$ cat src/rtl/sqrt_csa_arbiter.sv
// Two-requester arbiter time-sharing one 14-bit sqrt carry-select adder for 28-bit add (optional subtract via SQRT_CSA_ARBITER_SUB_EN).
// Latency: grant at cycle T, result valid from T+3 (IDLE->LO->HI->DONE), at most one operation per 4 cycles.
// Backpressure: result held in DONE until rsp_ready; no requester is granted again until DONE has exited.

// 14-bit square-root carry-select adder: ripple block of 2, then select blocks of 3, 4 and 5 bits.
module sqrt_csa14 (
  input  logic [13:0] a,
  input  logic [13:0] b,
  input  logic        cin,
  output logic [13:0] sum,
  output logic        cout
);

  logic       c2;
  logic       c5;
  logic       c9;
  logic [3:0] blk1_c0;
  logic [3:0] blk1_c1;
  logic [4:0] blk2_c0;
  logic [4:0] blk2_c1;
  logic [5:0] blk3_c0;
  logic [5:0] blk3_c1;

  // First block ripples directly from the incoming carry.
  assign {c2, sum[1:0]} = {1'b0, a[1:0]} + {1'b0, b[1:0]} + {2'b00, cin};

  // Upper blocks precompute both carry-in cases; the carry chain only drives the selects.
  assign blk1_c0 = {1'b0, a[4:2]}  + {1'b0, b[4:2]};
  assign blk1_c1 = {1'b0, a[4:2]}  + {1'b0, b[4:2]}  + 4'd1;
  assign blk2_c0 = {1'b0, a[8:5]}  + {1'b0, b[8:5]};
  assign blk2_c1 = {1'b0, a[8:5]}  + {1'b0, b[8:5]}  + 5'd1;
  assign blk3_c0 = {1'b0, a[13:9]} + {1'b0, b[13:9]};
  assign blk3_c1 = {1'b0, a[13:9]} + {1'b0, b[13:9]} + 6'd1;

  assign {c5,   sum[4:2]}  = c2 ? blk1_c1 : blk1_c0;
  assign {c9,   sum[8:5]}  = c5 ? blk2_c1 : blk2_c0;
  assign {cout, sum[13:9]} = c9 ? blk3_c1 : blk3_c0;

endmodule

module sqrt_csa_arbiter #(
  parameter int FAIR_RR = 1
) (
  input  logic        clk,
  input  logic        rst_n,
  input  logic        req0_valid,
  output logic        req0_ready,
  input  logic [27:0] req0_a,
  input  logic [27:0] req0_b,
  input  logic        req0_sub,
  input  logic        req1_valid,
  output logic        req1_ready,
  input  logic [27:0] req1_a,
  input  logic [27:0] req1_b,
  input  logic        req1_sub,
  output logic        rsp_valid,
  input  logic        rsp_ready,
  output logic [27:0] rsp_sum,
  output logic        rsp_cout,
  output logic        rsp_id,
  output logic        busy
);

  typedef enum logic [1:0] {IDLE, LO, HI, DONE} state_t;

  typedef struct packed {
    logic [27:0] a;
    logic [27:0] b;
    logic        id;
  } op_t;

  state_t      state;
  op_t         op_q;
  logic        carry_lo;
  logic        last_grant;
  logic [27:0] result;
  logic        cout_q;
  logic        rsp_valid_q;
  logic        busy_q;

  logic        grant_vld;
  logic        grant_id;
  logic        take;

  logic [13:0] add_a;
  logic [13:0] b_raw;
  logic [13:0] add_b;
  logic        add_cin;
  logic [13:0] add_sum;
  logic        add_cout;

`ifdef SQRT_CSA_ARBITER_SUB_EN
  logic        sub_q;
`else
  // Subtract inputs have no function in the add-only build.
  logic        unused_sub;
  assign unused_sub = req0_sub ^ req1_sub;
`endif

  // Pick the winner: round-robin alternates on contention, fixed mode always favours req0.
  always_comb begin
    grant_vld = req0_valid | req1_valid;
    if (req0_valid && req1_valid) begin
      grant_id = (FAIR_RR != 0) ? ~last_grant : 1'b0;
    end else begin
      grant_id = ~req0_valid;
    end
  end

  // Ready is gated by rst_n so nothing is accepted while reset is held.
  assign take       = rst_n && (state == IDLE) && grant_vld;
  assign req0_ready = take & ~grant_id;
  assign req1_ready = take &  grant_id;

  // Steer the low or high operand halves into the shared adder.
  always_comb begin
    add_a   = op_q.a[13:0];
    b_raw   = op_q.b[13:0];
    add_cin = 1'b0;
    if (state == HI) begin
      add_a   = op_q.a[27:14];
      b_raw   = op_q.b[27:14];
      add_cin = carry_lo;
    end
`ifdef SQRT_CSA_ARBITER_SUB_EN
    add_b = sub_q ? ~b_raw : b_raw;
    if (state != HI) begin
      add_cin = sub_q;
    end
`else
    add_b = b_raw;
`endif
  end

  sqrt_csa14 u_adder (
    .a    (add_a),
    .b    (add_b),
    .cin  (add_cin),
    .sum  (add_sum),
    .cout (add_cout)
  );

  // Operation sequencer: capture on grant, two adder passes, then hold the result.
  always_ff @(posedge clk or negedge rst_n) begin
    if (!rst_n) begin
      state       <= IDLE;
      op_q        <= '0;
      carry_lo    <= 1'b0;
      last_grant  <= 1'b1;
      result      <= '0;
      cout_q      <= 1'b0;
      rsp_valid_q <= 1'b0;
      busy_q      <= 1'b0;
`ifdef SQRT_CSA_ARBITER_SUB_EN
      sub_q       <= 1'b0;
`endif
    end else begin
      case (state)
        IDLE: begin
          if (grant_vld) begin
            op_q.a     <= grant_id ? req1_a : req0_a;
            op_q.b     <= grant_id ? req1_b : req0_b;
            op_q.id    <= grant_id;
`ifdef SQRT_CSA_ARBITER_SUB_EN
            sub_q      <= grant_id ? req1_sub : req0_sub;
`endif
            last_grant <= grant_id;
            busy_q     <= 1'b1;
            state      <= LO;
          end
        end
        LO: begin
          result[13:0] <= add_sum;
          carry_lo     <= add_cout;
          state        <= HI;
        end
        HI: begin
          result[27:14] <= add_sum;
          cout_q        <= add_cout;
          rsp_valid_q   <= 1'b1;
          state         <= DONE;
        end
        DONE: begin
          if (rsp_ready) begin
            rsp_valid_q <= 1'b0;
            busy_q      <= 1'b0;
            state       <= IDLE;
          end
        end
        default: state <= IDLE;
      endcase
    end
  end

  assign rsp_valid = rsp_valid_q;
  assign rsp_sum   = result;
  assign rsp_cout  = cout_q;
  assign rsp_id    = op_q.id;
  assign busy      = busy_q;

endmodule

$ cat config.mk
export PLATFORM = ihp-sg13g2
export DESIGN_NAME = sqrt_csa_arbiter
export DESIGN_NICKNAME = d
export VERILOG_FILES = /design/src/rtl/sqrt_csa_arbiter.sv
export SDC_FILE = /design/constraint.sdc
export NUM_CORES = 1
export LEC_CHECK = 0
export BUFFER_PORTS_ARGS = -buffer_cell sg13g2_buf_2
export CORE_MARGIN = 24
export CORE_UTILIZATION = 49
export CTS_BUF_LIST = sg13g2_buf_8
export DETAILED_ROUTE_END_ITERATION = 8
export HOLD_SLACK_MARGIN = 0.03
export PLACE_DENSITY = 0.86
export RECOVER_POWER = 50
export SLEW_MARGIN = 20
export SYNTH_ARGS = -nofsm -noshare
export SYNTH_HDL_FRONTEND = slang
export SYNTH_SLANG_ARGS = --single-unit
$ cat constraint.sdc
create_clock -name clk -period 1.8 [get_ports clk]
set_input_delay 0.09 -clock clk [delete_from_list [all_inputs] [get_ports clk]]
set_output_delay 0.09 -clock clk [all_outputs]
set_load 0.005 [all_outputs]
# [Yosys cells after proc, flatten, opt, wreduce, memory -nomap -nowiden]
# Index checks and enable logic that the tools add are counted.
[totals] out_inout_bits=34 wordCells=56 register_bits=92
[op_classes] n_reduce_logical=10 muxes=16 bitwise=6 n_eq_ne=5 addsub=8
[ops] op="two-way mux 28 bit" count=2
[ops] op="two-way mux 14 bit" count=2
[ops] op="one-hot mux 2 bit (4 select lines)" count=1
[ops] op="adder 5 x 5 -> 6 bit" count=1
[ops] op="adder 6 x 1 -> 6 bit, second input constant" count=1
[ops] op="two-way mux 6 bit" count=1
[ops] op="AND reduction 2 bit" count=3
[ops] op="adder 4 x 4 -> 5 bit" count=1
[ops] op="adder 5 x 1 -> 5 bit, second input constant" count=1
[ops] op="two-way mux 5 bit" count=1
[ops] op="adder 3 x 3 -> 4 bit" count=1
[ops] op="adder 4 x 1 -> 4 bit, second input constant" count=1
[ops] op="equality test 2 bit, second input constant" count=2
[ops] op="two-way mux 1 bit" count=4
[ops] op="two-way mux 2 bit" count=2
[ops] op="two-way mux 4 bit" count=1
[ops] op="!= test 2 bit, second input constant" count=2
[ops] op="one-hot mux 1 bit (2 select lines)" count=2
[ops] op="nonzero test 2 bit" count=2
[ops] op="adder 2 x 2 -> 3 bit" count=1
[ops] op="adder 3 x 1 -> 3 bit" count=1
[ops] op="logical AND 1 bit" count=3
[ops] op="NOT 1 bit" count=3
[ops] op="AND reduction 3 bit" count=1
[ops] op="other kinds (4)" count=5

# [Longest topological paths before layout]
# Gate-level depths: netlist of run 1.
[logic_depth] word_depth=7 depth_mapped=13 depth_no_buf=9

# [Modules after synthesis]
# From an unflattened synthesis of run 1, not the netlist that was laid out.
[unflattened] hier_cells=580 area_unflattened_um2=10369.2
[modules_own_cells] mod="sqrt_csa_arbiter" seq_area_each_um2=4507.0 cells_each=463 n_inst=1 area_per_inst_um2=9142.7
[modules_own_cells] mod="sqrt_csa14" seq_area_each_um2=0.0 cells_each=117 n_inst=1 area_per_inst_um2=1226.5

# [Least setup slack after synthesis of run 1]
# No wires, ideal clock.
[synth_timing] path_kind="register to register" from="reg state[0]" to="reg carry_lo" slack_ns=0.087 required_ns=1.679 setup_ns=0.121 arrival_time_ns=1.591 n_path_buf=3 path_stages_with_launch=13 path_cell_list="dfrbpq_1 buf_8 nand2b_2 buf_8 mux2_1 o21ai_1 a221oi_1 a21o_1 a221oi_1 buf_4 nor4_2 nand4_1 nand4_1"
[synth_via] elab_chain_len=7 elab_cells_between_ends=16
[synth_lines] element="start, declared" line_no="72" rtl="state_t state;"
[synth_lines] element="start signal, assigned" line_no="146" rtl="state <= IDLE;"
[synth_lines] element="start signal, assigned" line_no="169" rtl="state <= LO;"
[synth_lines] element="start signal, assigned" line_no="175" rtl="state <= HI;"
[synth_lines] element="equality test 2 bit" line_no="120" rtl="if (state == HI) begin"
[synth_lines] element="two-way mux 14 bit" line_no="120"
[synth_lines] element="adder 3 x 3 -> 4 bit / adder 2 x 2 -> 3 bit (equally long branches)" line_no="28, 29, 25"
[synth_lines] element="adder 4 x 1 -> 4 bit / adder 3 x 1 -> 3 bit (equally long branches)" line_no="29, 25"
[synth_lines] element="two-way mux 4 bit" line_no="35" rtl="assign {c5, sum[4:2]} = c2 ? blk1_c1 : blk1_c0;"
[synth_lines] element="two-way mux 5 bit" line_no="36" rtl="assign {c9, sum[8:5]} = c5 ? blk2_c1 : blk2_c0;"
[synth_lines] element="two-way mux 6 bit" line_no="37" rtl="assign {cout, sum[13:9]} = c9 ? blk3_c1 : blk3_c0;"
[synth_lines] element="end signal, assigned" line_no="174" rtl="carry_lo <= add_cout;"
[synth_lines] element="end, declared" line_no="74" rtl="logic carry_lo;"
# Parallel ways exist; a longest one is shown, timed or not.
# A chain may end at the register's enable or synchronous reset.

# [Worst setup path in the final report of run 1]
[layout_timing] from="reg state[1]" to="reg carry_lo"
# The elaborated chain is that of the path after synthesis.

==> run summary, run 1 <==
setup violators final: 3
clock latency on the worst-skew pair: 230 ps
CTS root buffer: buf_8
clock buffer count from CTS: 17
Yosys top cell by area: dfrbpq_1
Yosys reg bits: 92
switching part of the total: 33.61%
dominant cells by area after synthesis: dfrbpq_1 (50%), nand2_1 (13%), a22oi_1 (7.3%), xnor2_1 (5.6%), o21ai_1 (4.1%)
Combinational Power Share: 40.8%
Longest Clk Path Bufs: 2
Max-Cap Viols: 0
first-pass GRT wire length: 36450 microns
Ys Warns: 1
CTS sink cnt: 92
Register Area: 0.004514 sq mm
Flop pwr share: 47.2%
hpwl dp: 17940 microns
Reg clk slew, reported paths: 30 ps
crit path cell chain: nor2b_2 > buf_1 > nand3_1 > and2_1 > a221oi_1 > a21o_1 > a221oi_1 > buf_2 > nor4_2 > nand4_1 > nand4_1
post-DR wirelength/cell: 30.65 microns
slowest library cell on the worst path: a221oi_1
area of the multi-input gates: 0.004200 sq mm
Yosys top cell area share: 49.95%
status: finished, violations left
Bufs and invs on worst path: 2
slowest stage delay, CP: 200 ps
critical path endpoint category: flip-flop
Overall Power: 10.04 mW
Core Region: 0.01791 sq mm
drt first pass iters: 5
number of fill cells: 824
full die area: 0.03375 sq mm
Well Taps: 0
total grt overflow: 0
Top Ports: 153
NetSw: 3.374 mW
Vias: 5340
post-synthesis sequential area ratio: 49.95%
fmax: 546.4 MHz
fin crit share: 101.7%
Synth Cell Area: 0.009025 sq mm
placed cell count: 739
Mapped Cells: 563
Final Max Slew Viols: 0
drt total wl: 25380 microns
RSZ-0062 raised after global routing: true
wire length on Metal3: 10180 microns
Final Hold Viols: 0
crit path DAT: 1930 ps
clock share of power: 12.0%
antenna violations before repair: 0
Synth cell types: 32
1st-iter DRT viols: 484
crit path kind: flip-flop to flip-flop
Clock Skew: 6.483 ps
sum of negative setup slack: -69.45 ps
final std cells w/o fill: 828
CTS tree: built
nets: 945
critical path required time: 1900 ps
wire length on Metal2: 12510 microns
peak supply drop: 15.01 mV
antenna cells: 0
P_int: 6.664 mW
count of input and output buffers: 150
worst-margin pin slew: 412.9 ps
routed vias/inst: 6.449
HP Class: input port to flip-flop
ys flop type: dfrbpq_1
failing checks: max-fanout violations, negative setup slack
delay-heaviest family, CP: simple AND/OR/NAND/NOR gates
GRT Overall Usage: 9.686%
max-fanout violation count: 1
Critical Path Start Type: flip-flop
Initial Utilization: 50.40%
Final WS setup: -30.21 ps
RePlAce Congestion: 0.5757
Tmin final: 1830 ps
share of layout cells above drive strength 1: 20.17%
number of global-route vias before repair: 5073
Max H-tree Level: 4
routed wl Metal4: 2653 microns
drt drc: 0
die width: 183.7 microns
critical path fanouts, max: 5
Die Span Y: 183.7 microns
Avg Synthesized Cell Area: 16.03 sq um
post-layout util: 67.08%
Core Rows: 35
Area Growth Syn to Fin: 33.11%
PD cells: 835.7 mW/mm^2
Syn Nets: 682
Worst slew margin: 83.53%
Lkg Pwr: 465.8 nW
largest net degree at the start of global routing: 17
ANT nets after route: 0
layer usage:
layer	global-route usage (%)	share of wire (%)
Metal3	14.04	40
Metal4	0.8133	10
Metal5	0	0.15
Metal2	25.28	49
sequential cells by signal, summed over array words and instances, names as in the netlist:
name	count
op_q	56
rsp_sum	28
state	2
busy	1
carry_lo	1
last_grant	1
rsp_cout	1
rsp_id	1
rsp_valid	1
worst paths after layout:
path	from	end	slack (ps)	cells after the start
worst max-delay path	state[1]	carry_lo	-30	11
worst min-delay path	req1_a[10]	op_q[39]	50	3
worst max register to register	state[1]	carry_lo	-30	11
worst min register to register	rsp_sum[23]	rsp_sum[23]	280	2
max in group asynchronous	rst_n	op_q[10]	1010	3
min in group asynchronous	rst_n	op_q[47]	200	1
Yosys cell counts, types with 3 or more instances:
cell type / number
nand2_1: 164
nor3_1: 8
nand3_1: 7
nand2b_1: 6
a21o_1: 4
a221oi_1: 5
inv_1: 4
nand4_1: 3
buf_1: 28
o21ai_1: 41
nor2_1: 24
or2_1: 4
or3_1: 3
and2_1: 12
dfrbpq_1: 92
xnor2_1: 35
a22oi_1: 61
a21oi_1: 20
xor2_1: 19
mux2_1: 7
worst min-delay path, stage by stage:
cell     delay [ps]
buf_2            60
nand2_1          30
nand2_1          50
cell families (layout without fill, tap and decap cells):
logic type                after synthesis  after routing  synth area share, %
AOI/OAI and AO/OA                     132            132                15.00
xor gates and xnor gates               54             54                8.687
buffers and inverters                  38            303                3.881
DFF                                    92             92                49.95
muxes                                   7              7                1.408
and+or+nand+nor                       240            240                21.07
power groups by stage:
stage	registers, mW	logic, mW	clock network [mW]
3_3_place_gp	4.70	3.44	0
4_1_cts	4.71	3.74	1.21
2_1_floorplan	4.56	2.64	0
6_report	4.74	4.10	1.20
3_5_place_dp	4.74	3.62	0
5_1_grt	4.84	4.49	1.30
cells in the final DEF, fill, tap and decap left out, drive strengths merged:
| cell type | instances |
|---|---|
| buf | 241 |
| nand2 | 164 |
| dfrbpq | 92 |
| a22oi | 61 |
| dlygate4sd3 | 54 |
| o21ai | 41 |
| xnor2 | 35 |
| nor2 | 24 |
| a21oi | 21 |
| xor2 | 19 |
| and2 | 12 |
| nor3 | 9 |
| inv | 8 |
| mux2 | 7 |
| nand3 | 7 |
| nand2b | 7 |
| a221oi | 5 |
| or2 | 4 |
| a21o | 4 |
| nand4 | 3 |
| or3 | 3 |
| nor2b | 3 |
| nor4 | 2 |
| and3 | 2 |
metrics by stage:
step / hold WS [ps] / setup slack (ps) / area (sq um)
floorplan: 183.5 / 87.50 / 9025
global placement: 247.6 / 71.00 / 10510
detailed placement: 251.4 / -30.31 / 10510
CTS: 30.36 / 12.88 / 11790
global route: 31.30 / -115.2 / 12010
finish: 45.61 / -30.21 / 12010
final cells by class:
cell class                 instances  share of cell area [%]
sequential                        92                   37.58
multi-input combinational        433                   34.96
timing repair buffer             278                   23.76
clock buffer                      17                   3.338
clock inverter                     4                  0.1812
inverter                           4                  0.1812
timing repair:
action,4_1_cts,5_1_grt
setup buffers,2,12
endpoints found under the hold margin,51,3
pin swaps,1,23
resized for setup,0,18
hold buffers,51,3
cloned,0,0
endpoints found under the setup margin,3,18
(Power assumes the default switching activity.)
==> run 2: changes to the inputs <==
--- a/config.mk
+++ b/config.mk
@@ -5,13 +5,14 @@
 export SDC_FILE = /design/constraint.sdc
 export NUM_CORES = 1
 export LEC_CHECK = 0
+export ABC_AREA = 1
 export BUFFER_PORTS_ARGS = -buffer_cell sg13g2_buf_2
-export CORE_MARGIN = 24
+export CORE_MARGIN = 20
 export CORE_UTILIZATION = 49
 export CTS_BUF_LIST = sg13g2_buf_8
 export DETAILED_ROUTE_END_ITERATION = 8
 export HOLD_SLACK_MARGIN = 0.03
-export PLACE_DENSITY = 0.86
+export PLACE_DENSITY = 0.87
 export RECOVER_POWER = 50
 export SLEW_MARGIN = 20
 export SYNTH_ARGS = -nofsm -noshare
==> run summary, run 2 <==
ANT nets after route: 0
r2r setup slk: -360 ps
NetSw: 3.560 mW
Avg Synthesized Cell Area: 15.09 sq um
crit path DAT: 2270 ps
Reg2Reg Capture Point: rsp_cout
Overall Power: 10.50 mW
Critical Path Start Type: flip-flop
Flop pwr share: 43.1%
placed cell count: 808
RSZ-0062 raised after global routing: true
clock buffer count from CTS: 17
number of global-route vias before repair: 4860
xor/xnor share of the synthesized area: 4.517%
Worst Reg-to-Reg Cells: 21
drt first pass iters: 5
first-pass GRT wire length: 33310 microns
PD cells: 917.4 mW/mm^2
Initial Utilization: 50.97%
largest net degree at the start of global routing: 17
die width: 173.1 microns
setup violators final: 17
Die Span Y: 173.1 microns
Clock Skew: 2.969 ps
Area Growth Syn to Fin: 31.84%
most common cell in the netlist: nand2_1
Tmin final: 2157 ps
failing checks: max-fanout violations, negative setup slack
worst-margin pin slew: 249.7 ps
commonest non-fill, non-tap cell in the layout: buf_2
fin crit share: 119.8%
share of layout cells above drive strength 1: 22.16%
Mapped Cells: 575
HP Class: input port to flip-flop
post-layout util: 67.20%
routed vias/inst: 5.758
drt total wl: 22140 microns
peak supply drop: 11.20 mV
slowest library cell on the worst path: dfrbpq_2
commonest cells after routing, fill and taps aside: buf_2 (137), buf_1 (133), nand2_1 (123)
slowest stage delay, CP: 200 ps
Core Rows: 34
1st-iter DRT viols: 261
RePlAce Congestion: 0.5785
worst slack at placement: -260.9 ps
critical path fanouts, max: 4
Yosys top cell by area: dfrbpq_1
CTS sink cnt: 92
Top reg by flops: op_q
CTS root buffer: buf_8
Final WS setup: -356.7 ps
clock share of power: 12.0%
dominant cells by area after synthesis: dfrbpq_1 (52%), nand2_1 (11%), o21ai_1 (6.1%), a21oi_1 (3.7%), a22oi_1 (3.6%)
critical path endpoint category: flip-flop
hpwl dp: 18120 microns
CP endpoint: rsp_cout
post-synthesis mux area share: 0.4182%
Well Taps: 0
full die area: 0.02996 sq mm
CTS tree: built
Core Region: 0.01703 sq mm
fmax: 463.7 MHz
Reg clk slew, reported paths: 30 ps
max reg flops: 56
Synth Cell Area: 0.008678 sq mm
final std cells w/o fill: 862
post-synthesis compound-gate area fraction: 14.25%
drt drc: 0
max-fanout violation count: 1
post-DR wirelength/cell: 25.69 microns
Final Max Slew Viols: 0
ys flop type: dfrbpq_1
Combinational Power Share: 44.9%
P_int: 6.936 mW
switching part of the total: 33.91%
clock latency on the worst-skew pair: 230 ps
antenna violations before repair: 0
Worst slew margin: 90.04%
Longest Clk Path Bufs: 2
status: finished, violations left
Yosys reg bits: 92
Lkg Pwr: 425.3 nW
Commonest cells post-synth: nand2_1 (127), dfrbpq_1 (92), o21ai_1 (58)
crit path kind: flip-flop to flip-flop
Top Ports: 153
Worst Setup SP: state[0]
Final Hold Viols: 0
nets: 968
Yosys top cell area share: 51.94%
GRT Overall Usage: 9.759%
total grt overflow: 0
antenna cells: 0
Most Frequent Cell on Critical Path: nand2_2
Syn Nets: 694
Vias: 4963
simple-gate portion of the synthesized area: 22.50%
Synth cell types: 28
Ys Warns: 1
count of input and output buffers: 150
critical path required time: 1910 ps
Max H-tree Level: 4
Max-Cap Viols: 0
crit path cell chain: inv_4 > nand2_2 > buf_1 > buf_1 > nand2b_1 > nand2_2 > nor2_2 > a21oi_2 > nor2b_1 > nor2b_1 > nor2b_2 > nand3_1 > a21oi_2 > nand4_1 > nand2_2 > nand3_1 > nor2b_2 > nand3_1 > nand2_2 > nand2_2 > nand2_2
post-synthesis sequential area ratio: 51.94%
Reg-to-Reg Start: state[0]
largest family of logic cells by synthesized area: simple AND/OR/NAND/NOR gates
run 2: cell types whose count changed after synthesis, sizes merged, moves of 5 or more:
| cell | delta |
|---|---|
| a21oi | +15 |
| a221oi | -5 |
| a22oi | -32 |
| and2 | -11 |
| inv | +47 |
| mux2 | -5 |
| nand2 | -27 |
| nand2b | +18 |
| nand3 | +26 |
| nor2 | +15 |
| nor3 | -8 |
| o21ai | +17 |
| xnor2 | -25 |
run 2: area by class of cell:
cell class | instances | area [sq um]
Clock inverter | 15 | 81.65
Timing Repair Buffer | 285 | 2475
Sequential cell | 92 | 4511
Clock buffer | 17 | 401.0
Multi-Input combinational cell | 402 | 3687
Fill cell | 844 | 5585
Inverter | 51 | 286.7
run 2: stage by stage:
stage / TNS [ps] / instance area (sq um) / hold WS, ps
6_report: -3586 / 11440 / 45.22
5_1_grt: -6384 / 11440 / 34.89
4_1_cts: -1680 / 11340 / 30.18
3_5_place_dp: -2709 / 10650 / 272.2
3_3_place_gp: -375.4 / 10650 / 272.8
2_1_floorplan: -420.3 / 8682 / 187.0
run 2: layer usage:
layer   wire, microns  global-route usage (%)  vias up
Metal5              6                       0        -
Metal4           1251                  0.7937        4
Metal3           9033                   14.10      180
Metal2          11850                   25.62     2257
Metal1              -                       -     2522
run 2: logic make-up after synthesis:
| logic type | after synthesis |
|---|---|
| mux | 2 |
| xor+xnor | 27 |
| buf+inv | 81 |
| flops | 92 |
| simple gates | 245 |
| compound gates | 128 |
run 2: worst min path at each step:
stage / start / endpoint / slack [ps] / depth (start not counted)
2_1_floorplan: rst_n / busy / 190 / 0
3_3_place_gp: req1_a[19] / op_q[48] / 270 / 3
3_5_place_dp: req1_b[13] / op_q[14] / 270 / 3
4_1_cts: req1_a[2] / op_q[31] / 30 / 3
5_1_grt: req1_b[11] / op_q[12] / 30 / 3
6_report: req1_a[22] / op_q[51] / 50 / 3
run 2: critical path, delay by kind of cell, from the launching register on:
family          cells  cell delay [ps]
flops               1              200
compound gates      2              170
buf+inv             3              220
simple gates       16             1460
run 2: power groups by stage:
stage                     combinational [mW]  clock (mW)  sequential, mW
after detailed placement                4.44           0            4.56
after floorplan                         2.81           0            4.42
after global routing                    5.17        1.35            4.60
after CTS                               4.53        1.27            4.54
after global placement                  4.18           0            4.54
final                                   4.71        1.26            4.53
run 2: what timing repair did:
item	in CTS	in global routing
setup buffers	4	8
pin swaps	6	14
hold buffers	9	3
gates cloned	0	0
endpoints found under the setup margin	18	20
resized for setup	8	10
hold endpoints to repair	9	3
